===== config.mk =====
export PLATFORM = asap7
export DESIGN_NAME = inst_trace_buffer_flat
export DESIGN_NICKNAME = d
export VERILOG_FILES = /design/src/rtl/inst_trace_buffer_if.sv /design/src/rtl/inst_trace_buffer.sv /design/src/flat_wrapper.sv
export SDC_FILE = /design/constraint.sdc
export NUM_CORES = 1
export LEC_CHECK = 0
export BUFFER_PORTS_ARGS = -buffer_cell BUFx2_ASAP7_75t_R
export CELL_PAD_IN_SITES_DETAIL_PLACEMENT = 0
export CELL_PAD_IN_SITES_GLOBAL_PLACEMENT = 2
export CORE_MARGIN = 1.2
export CORE_UTILIZATION = 43
export CORNER = TC
export CTS_BUF_LIST = BUFx4_ASAP7_75t_R
export CTS_CLUSTER_SIZE = 30
export DETAILED_ROUTE_END_ITERATION = 10
export PLACE_DENSITY_LB_ADDON = 0.1
export SKIP_LAST_GASP = 1
export SYNTH_ARGS = -nofsm -noshare
export SYNTH_HDL_FRONTEND = slang
export SYNTH_SLANG_ARGS = --single-unit

===== constraint.sdc =====
# times in ps, capacitances in fF
create_clock -name i_clk -period 540 [get_ports i_clk]
set_clock_uncertainty 15 [all_clocks]
set_input_delay 135 -clock i_clk [delete_from_list [all_inputs] [get_ports i_clk]]
set_output_delay 135 -clock i_clk [all_outputs]
set_load 1 [all_outputs]

===== src/rtl/inst_trace_buffer_if.sv =====
// Trace output stream: head-of-FIFO commit record with a valid/ready handshake.
interface inst_trace_buffer_if #(
    parameter int ADDR_W  = 32,
    parameter int INSTR_W = 32
);
    logic               valid;
    logic               ready;
    logic [ADDR_W-1:0]  pc;
    logic [INSTR_W-1:0] inst;
    logic [15:0]        seq;
    logic [31:0]        ts;

    modport master (
        output valid,
        output pc,
        output inst,
        output seq,
        output ts,
        input  ready
    );

    modport slave (
        input  valid,
        input  pc,
        input  inst,
        input  seq,
        input  ts,
        output ready
    );
endinterface


===== src/rtl/inst_trace_buffer.sv =====
// Commit-stream trace buffer: captures (pc, inst) while running, tags with seq, FWFT FIFO out.
// Optional TRACE_TIMESTAMP_EN adds a free-running cycle counter sampled into each entry.
`ifndef ADDR_LEN
`define ADDR_LEN 32
`endif
`ifndef INSTR_LEN
`define INSTR_LEN 32
`endif

module inst_trace_buffer #(
    parameter int ADDR_W      = `ADDR_LEN,
    parameter int INSTR_W     = `INSTR_LEN,
    parameter int DEPTH       = 16,
    parameter int HALT_REPEAT = 4
) (
    input  logic                     i_clk,
    input  logic                     i_rst_n,
    input  logic [ADDR_W-1:0]        i_pc,
    input  logic [INSTR_W-1:0]       i_inst,
    input  logic                     i_start,
    input  logic                     i_clear,
    inst_trace_buffer_if.master      o_trace,
    output logic [$clog2(DEPTH):0]   o_count,
    output logic                     o_overflow,
    output logic [15:0]              o_drop_cnt,
    output logic                     o_running,
    output logic                     o_halted
);
    localparam int PW = $clog2(DEPTH);
    localparam int CW = $clog2(DEPTH) + 1;
    localparam int RW = $clog2(HALT_REPEAT) + 1;

    typedef enum logic [1:0] {
        S_IDLE   = 2'd0,
        S_RUN    = 2'd1,
        S_HALTED = 2'd2
    } state_t;

    state_t             r_state;
    state_t             w_state_next;

    logic [ADDR_W-1:0]  r_mem_pc   [DEPTH];
    logic [INSTR_W-1:0] r_mem_inst [DEPTH];
    logic [15:0]        r_mem_seq  [DEPTH];

    logic [PW-1:0]      r_wr_ptr;
    logic [PW-1:0]      r_rd_ptr;
    logic [CW-1:0]      r_count;
    logic [15:0]        r_seq;
    logic [RW-1:0]      r_rep_cnt;
    logic               r_have_prev;
    logic [ADDR_W-1:0]  r_prev_pc;
    logic               r_overflow;
    logic [15:0]        r_drop_cnt;
    logic [ADDR_W-1:0]  r_hold_pc;
    logic [INSTR_W-1:0] r_hold_inst;
    logic [15:0]        r_hold_seq;

    logic               w_capture;
    logic               w_empty;
    logic               w_full;
    logic               w_pop;
    logic               w_push;
    logic               w_drop;
    logic               w_halt_hit;
    logic [RW-1:0]      w_rep_next;

    assign w_empty    = (r_count == '0);
    assign w_full     = (r_count == CW'(DEPTH));
    // clear pre-empts every capture and pop on its edge
    assign w_capture  = (r_state == S_RUN) && !i_clear;
    assign w_pop      = !w_empty && o_trace.ready && !i_clear;
    assign w_push     = w_capture && (!w_full || w_pop);
    assign w_drop     = w_capture && w_full && !w_pop;
    assign w_rep_next = (r_have_prev && (i_pc == r_prev_pc)) ? (r_rep_cnt + RW'(1)) : '0;
    assign w_halt_hit = w_capture && (w_rep_next == RW'(HALT_REPEAT - 1));

    always_ff @(posedge i_clk or negedge i_rst_n) begin
        if (!i_rst_n) begin
            r_state <= S_IDLE;
        end else begin
            r_state <= w_state_next;
        end
    end

    always_comb begin
        w_state_next = r_state;
        case (r_state)
            S_IDLE:   if (i_start) w_state_next = S_RUN;
            S_RUN:    if (w_halt_hit) w_state_next = S_HALTED;
            S_HALTED: w_state_next = S_HALTED;
            default:  w_state_next = S_IDLE;
        endcase
        if (i_clear) begin
            w_state_next = S_IDLE;
        end
    end

    always_ff @(posedge i_clk or negedge i_rst_n) begin
        if (!i_rst_n) begin
            r_wr_ptr    <= '0;
            r_rd_ptr    <= '0;
            r_count     <= '0;
            r_seq       <= '0;
            r_rep_cnt   <= '0;
            r_have_prev <= 1'b0;
            r_prev_pc   <= '0;
            r_overflow  <= 1'b0;
            r_drop_cnt  <= '0;
            r_hold_pc   <= '0;
            r_hold_inst <= '0;
            r_hold_seq  <= '0;
        end else if (i_clear) begin
            r_wr_ptr    <= '0;
            r_rd_ptr    <= '0;
            r_count     <= '0;
            r_seq       <= '0;
            r_rep_cnt   <= '0;
            r_have_prev <= 1'b0;
            r_prev_pc   <= '0;
            r_overflow  <= 1'b0;
            r_drop_cnt  <= '0;
            r_hold_pc   <= '0;
            r_hold_inst <= '0;
            r_hold_seq  <= '0;
        end else begin
            if (w_push) begin
                r_wr_ptr <= r_wr_ptr + PW'(1);
            end
            // popped head is kept so the outputs hold their last value once empty
            if (w_pop) begin
                r_rd_ptr    <= r_rd_ptr + PW'(1);
                r_hold_pc   <= r_mem_pc[r_rd_ptr];
                r_hold_inst <= r_mem_inst[r_rd_ptr];
                r_hold_seq  <= r_mem_seq[r_rd_ptr];
            end
            case ({w_push, w_pop})
                2'b10:   r_count <= r_count + CW'(1);
                2'b01:   r_count <= r_count - CW'(1);
                default: r_count <= r_count;
            endcase
            if (w_drop) begin
                r_overflow <= 1'b1;
                if (r_drop_cnt != 16'hFFFF) begin
                    r_drop_cnt <= r_drop_cnt + 16'd1;
                end
            end
            if (w_capture) begin
                r_seq       <= r_seq + 16'd1;
                r_rep_cnt   <= w_rep_next;
                r_have_prev <= 1'b1;
                r_prev_pc   <= i_pc;
            end else if (r_state == S_IDLE) begin
                r_rep_cnt   <= '0;
                r_have_prev <= 1'b0;
            end
        end
    end

    always_ff @(posedge i_clk) begin
        if (w_push) begin
            r_mem_pc[r_wr_ptr]   <= i_pc;
            r_mem_inst[r_wr_ptr] <= i_inst;
            r_mem_seq[r_wr_ptr]  <= r_seq;
        end
    end

    assign o_trace.valid = !w_empty;
    assign o_trace.pc    = w_empty ? r_hold_pc   : r_mem_pc[r_rd_ptr];
    assign o_trace.inst  = w_empty ? r_hold_inst : r_mem_inst[r_rd_ptr];
    assign o_trace.seq   = w_empty ? r_hold_seq  : r_mem_seq[r_rd_ptr];

`ifdef TRACE_TIMESTAMP_EN
    logic [31:0] r_ts_cnt;
    logic [31:0] r_hold_ts;
    logic [31:0] r_mem_ts [DEPTH];

    always_ff @(posedge i_clk or negedge i_rst_n) begin
        if (!i_rst_n) begin
            r_ts_cnt  <= '0;
            r_hold_ts <= '0;
        end else if (i_clear) begin
            r_ts_cnt  <= '0;
            r_hold_ts <= '0;
        end else begin
            r_ts_cnt <= r_ts_cnt + 32'd1;
            if (w_pop) begin
                r_hold_ts <= r_mem_ts[r_rd_ptr];
            end
        end
    end

    always_ff @(posedge i_clk) begin
        if (w_push) begin
            r_mem_ts[r_wr_ptr] <= r_ts_cnt;
        end
    end

    assign o_trace.ts = w_empty ? r_hold_ts : r_mem_ts[r_rd_ptr];
`else
    assign o_trace.ts = '0;
`endif

    assign o_count    = r_count;
    assign o_overflow = r_overflow;
    assign o_drop_cnt = r_drop_cnt;
    assign o_running  = (r_state == S_RUN);
    assign o_halted   = (r_state == S_HALTED);

endmodule

===== src/flat_wrapper.sv =====
// flat-port wrapper written by rule: the top's interface ports become plain ports
module inst_trace_buffer_flat 
#(
    parameter int ADDR_W      = `ADDR_LEN,
    parameter int INSTR_W     = `INSTR_LEN,
    parameter int DEPTH       = 16,
    parameter int HALT_REPEAT = 4
)
  (i_clk, i_rst_n, i_pc, i_inst, i_start, i_clear, o_count, o_overflow, o_drop_cnt, o_running, o_halted, o_trace_valid, o_trace_pc, o_trace_inst, o_trace_seq, o_trace_ts, o_trace_ready);
  inst_trace_buffer_if #(.ADDR_W(ADDR_W), .INSTR_W(INSTR_W)) o_trace_i ();
  input  logic i_clk;
  input  logic i_rst_n;
  input  logic [ADDR_W-1:0] i_pc;
  input  logic [INSTR_W-1:0] i_inst;
  input  logic i_start;
  input  logic i_clear;
  output logic [$clog2(DEPTH):0] o_count;
  output logic o_overflow;
  output logic [15:0] o_drop_cnt;
  output logic o_running;
  output logic o_halted;
  output wire logic [$bits(o_trace_i.valid)-1:0] o_trace_valid;
  output wire logic [$bits(o_trace_i.pc)-1:0] o_trace_pc;
  output wire logic [$bits(o_trace_i.inst)-1:0] o_trace_inst;
  output wire logic [$bits(o_trace_i.seq)-1:0] o_trace_seq;
  output wire logic [$bits(o_trace_i.ts)-1:0] o_trace_ts;
  input wire logic [$bits(o_trace_i.ready)-1:0] o_trace_ready;
  assign o_trace_valid = o_trace_i.valid;
  assign o_trace_pc = o_trace_i.pc;
  assign o_trace_inst = o_trace_i.inst;
  assign o_trace_seq = o_trace_i.seq;
  assign o_trace_ts = o_trace_i.ts;
  assign o_trace_i.ready = o_trace_ready;
  inst_trace_buffer #(.ADDR_W(ADDR_W), .INSTR_W(INSTR_W), .DEPTH(DEPTH), .HALT_REPEAT(HALT_REPEAT)) u_core (.i_clk(i_clk), .i_rst_n(i_rst_n), .i_pc(i_pc), .i_inst(i_inst), .i_start(i_start), .i_clear(i_clear), .o_trace(o_trace_i), .o_count(o_count), .o_overflow(o_overflow), .o_drop_cnt(o_drop_cnt), .o_running(o_running), .o_halted(o_halted));
endmodule

==> metrics, run 1 <==
run status=finished with violations; failing checks=setup timing; Final min period=687 ps; die area=2560 µm²; Num CTS Buffers=286; H-Tree Depth=5; gr usage total=12.6%; Yosys top cell by area=DFFHQNx1; core footprint=2310 µm²; DR WL/cell=3.18 µm; Slew headroom=26.2%; routed vias=72400; RSZ-0062 raised after global routing=true; combinational share of power=37.6%; I/O Buffers=173; row cnt=178; sequential power share=36.7%; r2r setup slk=39 ps; Max Cap Viol=0; Min-Delay Path Class=primary input to register; worst skew pair latency=154 ps; synth cell count leaders=1305 x AO21x1, 1280 x DFFHQNx1, 791 x NAND2x1; Post-Route Setup TNS=-9645 ps; Peak VDD IR=5070 µV; Final ANT Viol Nets=0; register area=435 µm²; synth-to-layout area growth=8.90%; CTS tree=built; total power=10.3 mW; Routability Congestion=0.557; Static Leak=1100 nW; pre-CTS setup slack=-1.06 ps; number of global-route vias before repair=62300; worst-case clock buffer depth=4; Pre-antenna DRT Iters=4; Vias per Instance=8.16; most frequent cell after synthesis=AO21x1; Worst-Margin Slew=236 ps; min-delay src=i_pc[23]; # fillers=12100; Final Net Count=8319; Max Freq=1460 MHz; Pwr Density=9430 nW/µm²; worst hold path endpoint=u_core.r_mem_pc[12][23]; FF-to-FF End=u_core.r_mem_pc[7][12]; top-area cell type share of the netlist area=37.3%; Num Clock Sinks=1444; CP Class=register to output port; WP data required=390 ps; CTS root buf=BUFx4; Final setup viols=80; WHS=23.6 ps; WP data arrival=537 ps; Final Max Slew Viols=0; r2r startpoint=u_core.r_state[1]; ANT cells=0; pin count of the biggest net entering global routing=83; startpoint types=register; number of distinct library cells after synthesis=38; Synth Flop Type=DFFHQNx1; sequential area share after synthesis=43.5%; hpwl dp=16200 µm; Iteration-0 DRC Markers=1497; Vert. Die Dim=50.6 µm; Hold Fails Final Rpt=0; DRC=0; FF+latch count, synth=1444; Mean Syn Cell Area=0.127 µm²; share of layout cells above drive strength 1=33.7%; Async SR Flop Fraction=11.4%; hold path depth=2; final setup margin=-147 ps; Die W=50.6 µm; Switching Power=3.18 mW; R2R cell count=7; routed wire length=28200 µm; CP Max Fanout=26; Synth area leaders=DFFHQNx1 37%, AO21x1 11%, OA211x2 6.9%; IO Pins=206; total congestion overflow=0; crit share post-route=127%; clock network power share=25.6%; CTS clk-pin slew, worst paths=18 ps; Ys Warns=1; P_int=7.09 mW; Multi-input gate area=482 µm²; first-pass GRT wire length=39500 µm; Synth Instances=7900; CP Capture Type=output port; Syn Std Cell Area=1000 µm²; Initial Util=43.2%; Net Sw Frac=30.9%
## placed cells by master (no fill, tap or decap), drive strengths merged, types with 8 or more instances in the layout
cell type  instances
AND2             661
AND3              79
AND4              10
AO21            1305
AOI21            132
BUF             1074
DFFASRHQN        164
DFFHQN          1280
INV              628
NAND2            791
NOR2             633
OA21             375
OA211            596
OAI21            174
OR2               33
OR3              207
OR4               24
OR5               11
TIEHI            164
TIELO             32
XNOR2             19
XOR2               8
## flip-flops by register name, indices dropped and copies added (netlist names)
register and cells:
u_core.r_mem_inst 512, u_core.r_mem_pc 512, u_core.r_mem_seq 256, u_core.r_hold_inst 32, u_core.r_hold_pc 32, u_core.r_prev_pc 32
u_core.o_drop_cnt 16, u_core.r_hold_seq 16, u_core.r_seq 16, u_core.o_count 5, u_core.r_rd_ptr 4, u_core.r_wr_ptr 4
u_core.r_rep_cnt 3, u_core.r_state 2, u_core.o_overflow 1, u_core.r_have_prev 1
## power groups by stage
stage	Clock, mW	Sequential [mW]	Combinational [mW]
after floorplan	0	3.86	2.68
after global placement	0	3.88	3.45
after detailed placement	0	3.88	3.46
after CTS	2.66	3.78	3.63
after global routing	2.79	3.79	4.05
final	2.63	3.77	3.86
## what timing repair did
item,in CTS,in global routing
hold buffers,44,1
pin swaps,10,17
cloned,15,23
setup buffers,20,36
gates resized for setup,109,126
endpoints found under the hold margin,352,2
endpoints found under the setup margin,82,82
## per-layer routing
metal | wire, µm | share of wire [%] | track usage [%] | up-vias
M1 | - | - | - | 26600
M2 | 11800 | 42 | 31.0 | 41700
M3 | 13700 | 48 | 25.8 | 3529
M4 | 2080 | 7.4 | 2.39 | 584
M5 | 657 | 2.3 | 2.27 | 2
M6 | 6 | 0.021 | 0 | 0
M7 | 0 | 0 | 0 | -
## worst max path at each step
stage | from | endpoint | slack (ps) | cells past startpoint
2_1_floorplan | u_core.r_rd_ptr[0] | o_trace_pc[17] | 77 | 10
3_3_place_gp | u_core.r_rd_ptr[1] | o_trace_pc[17] | 1 | 8
3_5_place_dp | u_core.r_rd_ptr[1] | o_trace_pc[17] | -1 | 8
4_1_cts | u_core.r_rd_ptr[0] | o_trace_inst[6] | -151 | 11
5_1_grt | u_core.r_rd_ptr[0] | o_trace_inst[0] | -181 | 10
6_report | u_core.r_rd_ptr[0] | o_trace_inst[0] | -147 | 10
## worst max-delay path, cell delays in order (launching register included)
cell and delay, ps:
DFFASRHQNx1 69, BUFx6f 28, BUFx10 30, BUFx12f 36, NAND2x1 12, OA211x2 35
OR3x1 28, OA211x2 37, AO21x1 27, OA21x2 25, BUFx2 20
## cell families after synthesis
family / after synthesis / share of synthesized area, %
other: 2 / 0.00874
DFF: 1444 / 43.5
AOI/OAI and AO/OA: 2598 / 26.0
buffers and inverters: 1372 / 8.40
and+or+nand+nor: 2455 / 21.6
adders and majority gates: 2 / 0.0408
xor gates and xnor gates: 27 / 0.433
## metrics by stage
step                      cell area, µm²  utilization, %  instances
after floorplan                     1010               -       8094
after global placement              1020            44.0       8269
after detailed placement            1020            44.0       8269
after CTS                           1080            46.6       8813
after global routing                1090            47.1       8871
final                               1090            47.1       8871
## cell type report
class                           count  share of cell area [%]
Timing Repair Buffer              639                    7.15
Multi-Input combinational cell   5082                    44.2
Inverter                          599                    2.45
Clock inverter                     30                   0.162
Tie cell                          196                   0.787
Tap cell                          446                    1.19
Sequential cell                  1444                    40.0
Clock buffer                      435                    4.08
(Power assumes the default switching activity.)
==> inputs of run 2 (changes only) <==
--- a/config.mk
+++ b/config.mk
@@ -9,12 +9,13 @@
 export CELL_PAD_IN_SITES_DETAIL_PLACEMENT = 0
 export CELL_PAD_IN_SITES_GLOBAL_PLACEMENT = 2
 export CORE_MARGIN = 1.2
-export CORE_UTILIZATION = 43
+export CORE_UTILIZATION = 35
 export CORNER = TC
 export CTS_BUF_LIST = BUFx4_ASAP7_75t_R
 export CTS_CLUSTER_SIZE = 30
 export DETAILED_ROUTE_END_ITERATION = 10
 export PLACE_DENSITY_LB_ADDON = 0.1
+export SETUP_SLACK_MARGIN = 5.0
 export SKIP_LAST_GASP = 1
 export SYNTH_ARGS = -nofsm -noshare
 export SYNTH_HDL_FRONTEND = slang
==> run 2 against run 1 <==
  * The run still ends with setup timing unresolved
  * Clock power hardly changed
  * Via count is 1.4% higher
  * Global-route usage is 1.5 points lower
  * Sequential share of layout area is 0.99 points lower
  * Sequential power hardly changed
  * Combinational power is 7.5% higher
==> metrics, run 2 (synthesized netlist as in run 1, its figures left out) <==
Critical Path Start=u_core.r_rd_ptr[0]; placed cell count=8427; Final min period=672 ps; final setup margin=-132 ps; run status=finished with violations; routed vias=73400; synth-to-layout area growth=11.7%; pin count of the biggest net entering global routing=75; Final Net Count=8417; r2r setup slk=53 ps; row cnt=197; failing checks=setup timing; IO Pins=206; total congestion overflow=0; CTS root buf=BUFx4; crit-path cells=BUFx6f > BUFx12f > BUFx12f > BUFx12f > BUFx12f > NAND2x1 > OA211x2 > OR3x1 > OA211x2 > AO21x2 > OA21x2 > BUFx3; worst-case clock buffer depth=4; most common cell after layout, fill and taps aside=DFFHQNx1; final core occ=39.3%; H-Tree Depth=5; top flop regs=u_core.r_mem_inst (512), u_core.r_mem_pc (512), u_core.r_mem_seq (256); worst skew pair latency=153 ps; startpoint types=register; share of layout cells above drive strength 1=34.6%; routed wire length=31100 µm; WP data arrival=522 ps; first-pass GRT wire length=42200 µm; CP Capture Type=output port; clock network power share=24.7%; Vias per Instance=8.05; Routability Congestion=0.542; Vert. Die Dim=55.9 µm; Pwr Density=9410 nW/µm²; gr usage total=11.2%; Layout Cells excl Fill=9120; Static Leak=1160 nW; CTS clk-pin slew, worst paths=17 ps; r2r startpoint=u_core.r_state[1]; hold path depth=2; slowest CP cell=DFFASRHQNx1; RSZ-0062 raised after global routing=true; DR WL/cell=3.41 µm; Num Clock Sinks=1444; Net Sw Frac=31.3%; Max Freq=1490 MHz; Worst-Margin Slew=272 ps; I/O Buffers=173; die area=3120 µm²; ANT cells=0; Max Cap Viol=0; Pre-antenna DRT Iters=4; FF-to-FF End=u_core.r_mem_seq[6][11]; Num CTS Buffers=281; CP endpoint=o_trace_seq[3]; sequential power share=35.9%; R2R cell count=8; CTS tree=built; Slew headroom=15.0%; Final setup viols=80; Final ANT Viol Nets=0; Crit path largest cell delay=59 ps; Die W=55.9 µm; Switching Power=3.29 mW; hpwl dp=17200 µm; Iteration-0 DRC Markers=1441; Initial Util=35.2%; core footprint=2840 µm²; number of global-route vias before repair=62200; DRC=0; Hold Fails Final Rpt=0; P_int=7.22 mW; Peak VDD IR=3390 µV; most frequent cells in the layout=1280 x DFFHQNx1, 1268 x AO21x1, 788 x NAND2x1; CP Max Fanout=8; combinational share of power=39.4%; Final Max Slew Viols=0; CP Class=register to output port; Min-Delay Path Class=primary input to register; CP dominant cell by count=BUFx12f; crit share post-route=125%; WP data required=390 ps; # fillers=14200
## run 2: per-stage QoR
stage | setup slack, ps | TNS, ps | total power [mW] | hold slack (ps) | instance area (µm²)
after floorplan | 77.3 | 0 | 6.54 | 35.0 | 1010
after global placement | 3.61 | 0 | 7.38 | 36.3 | 1030
after detailed placement | 5.75 | 0 | 7.38 | 36.6 | 1030
after CTS | -153 | -11241 | 10.2 | 0.340 | 1100
after global routing | -170 | -12563 | 10.9 | 0.198 | 1120
final | -132 | -9598 | 10.5 | 25.4 | 1120
## run 2: worst min-delay path by stage
stage | from | to | slack (ps)
final | i_pc[20] | u_core.r_mem_pc[8][20] | 25
after global routing | i_pc[24] | u_core.r_mem_pc[2][24] | 0.2
after CTS | i_pc[24] | u_core.r_mem_pc[2][24] | 0.3
after detailed placement | u_core.r_mem_seq[11][4] | u_core.r_mem_seq[11][4] | 37
after global placement | u_core.r_mem_seq[2][0] | u_core.r_mem_seq[2][0] | 36
after floorplan | u_core.r_mem_seq[2][0] | u_core.r_mem_seq[2][0] | 35
## run 2: power groups by stage
stage / combinational, mW / clock (mW) / sequential, mW
after global placement: 3.50 / 0 / 3.88
after CTS: 3.83 / 2.64 / 3.77
after floorplan: 2.68 / 0 / 3.86
after detailed placement: 3.50 / 0 / 3.88
after global routing: 4.34 / 2.78 / 3.79
final: 4.15 / 2.60 / 3.77
## run 2: timing repair
| action | in CTS | in global routing |
|---|---|---|
| hold buffers | 42 | 1 |
| pin swaps | 16 | 34 |
| cloned | 38 | 39 |
| setup buffers | 38 | 76 |
| setup endpoints to repair | 82 | 82 |
| endpoints found under the hold margin | 342 | 1 |
| gates resized for setup | 216 | 167 |
## run 2: worst max-delay path, delay by kind of cell, from the launching register on
family,cells,cell delay [ps]
compound gates,4,135
flops,1,59
buf+inv,6,125
simple gates,2,37
## run 2: metal layers
metal	vias up	wire [µm]	global-route usage, %
M2	42600	13700	28.0
M7	-	0	0
M3	3391	14900	22.7
M4	569	1870	1.78
M5	6	638	1.71
M6	0	5	0
M1	26800	-	-
## run 2: cell type report
type | instances | area [µm²] | area share [%]
well taps | 593 | 17.3 | 1.55
clock buffers | 408 | 41.6 | 3.73
multi-input cells | 5082 | 482 | 43.1
repair buffers | 742 | 102 | 9.16
flip-flops and latches | 1444 | 435 | 39.0
inverters | 599 | 26.7 | 2.39
tie cells | 196 | 8.57 | 0.767
clock inverters | 56 | 3.32 | 0.298
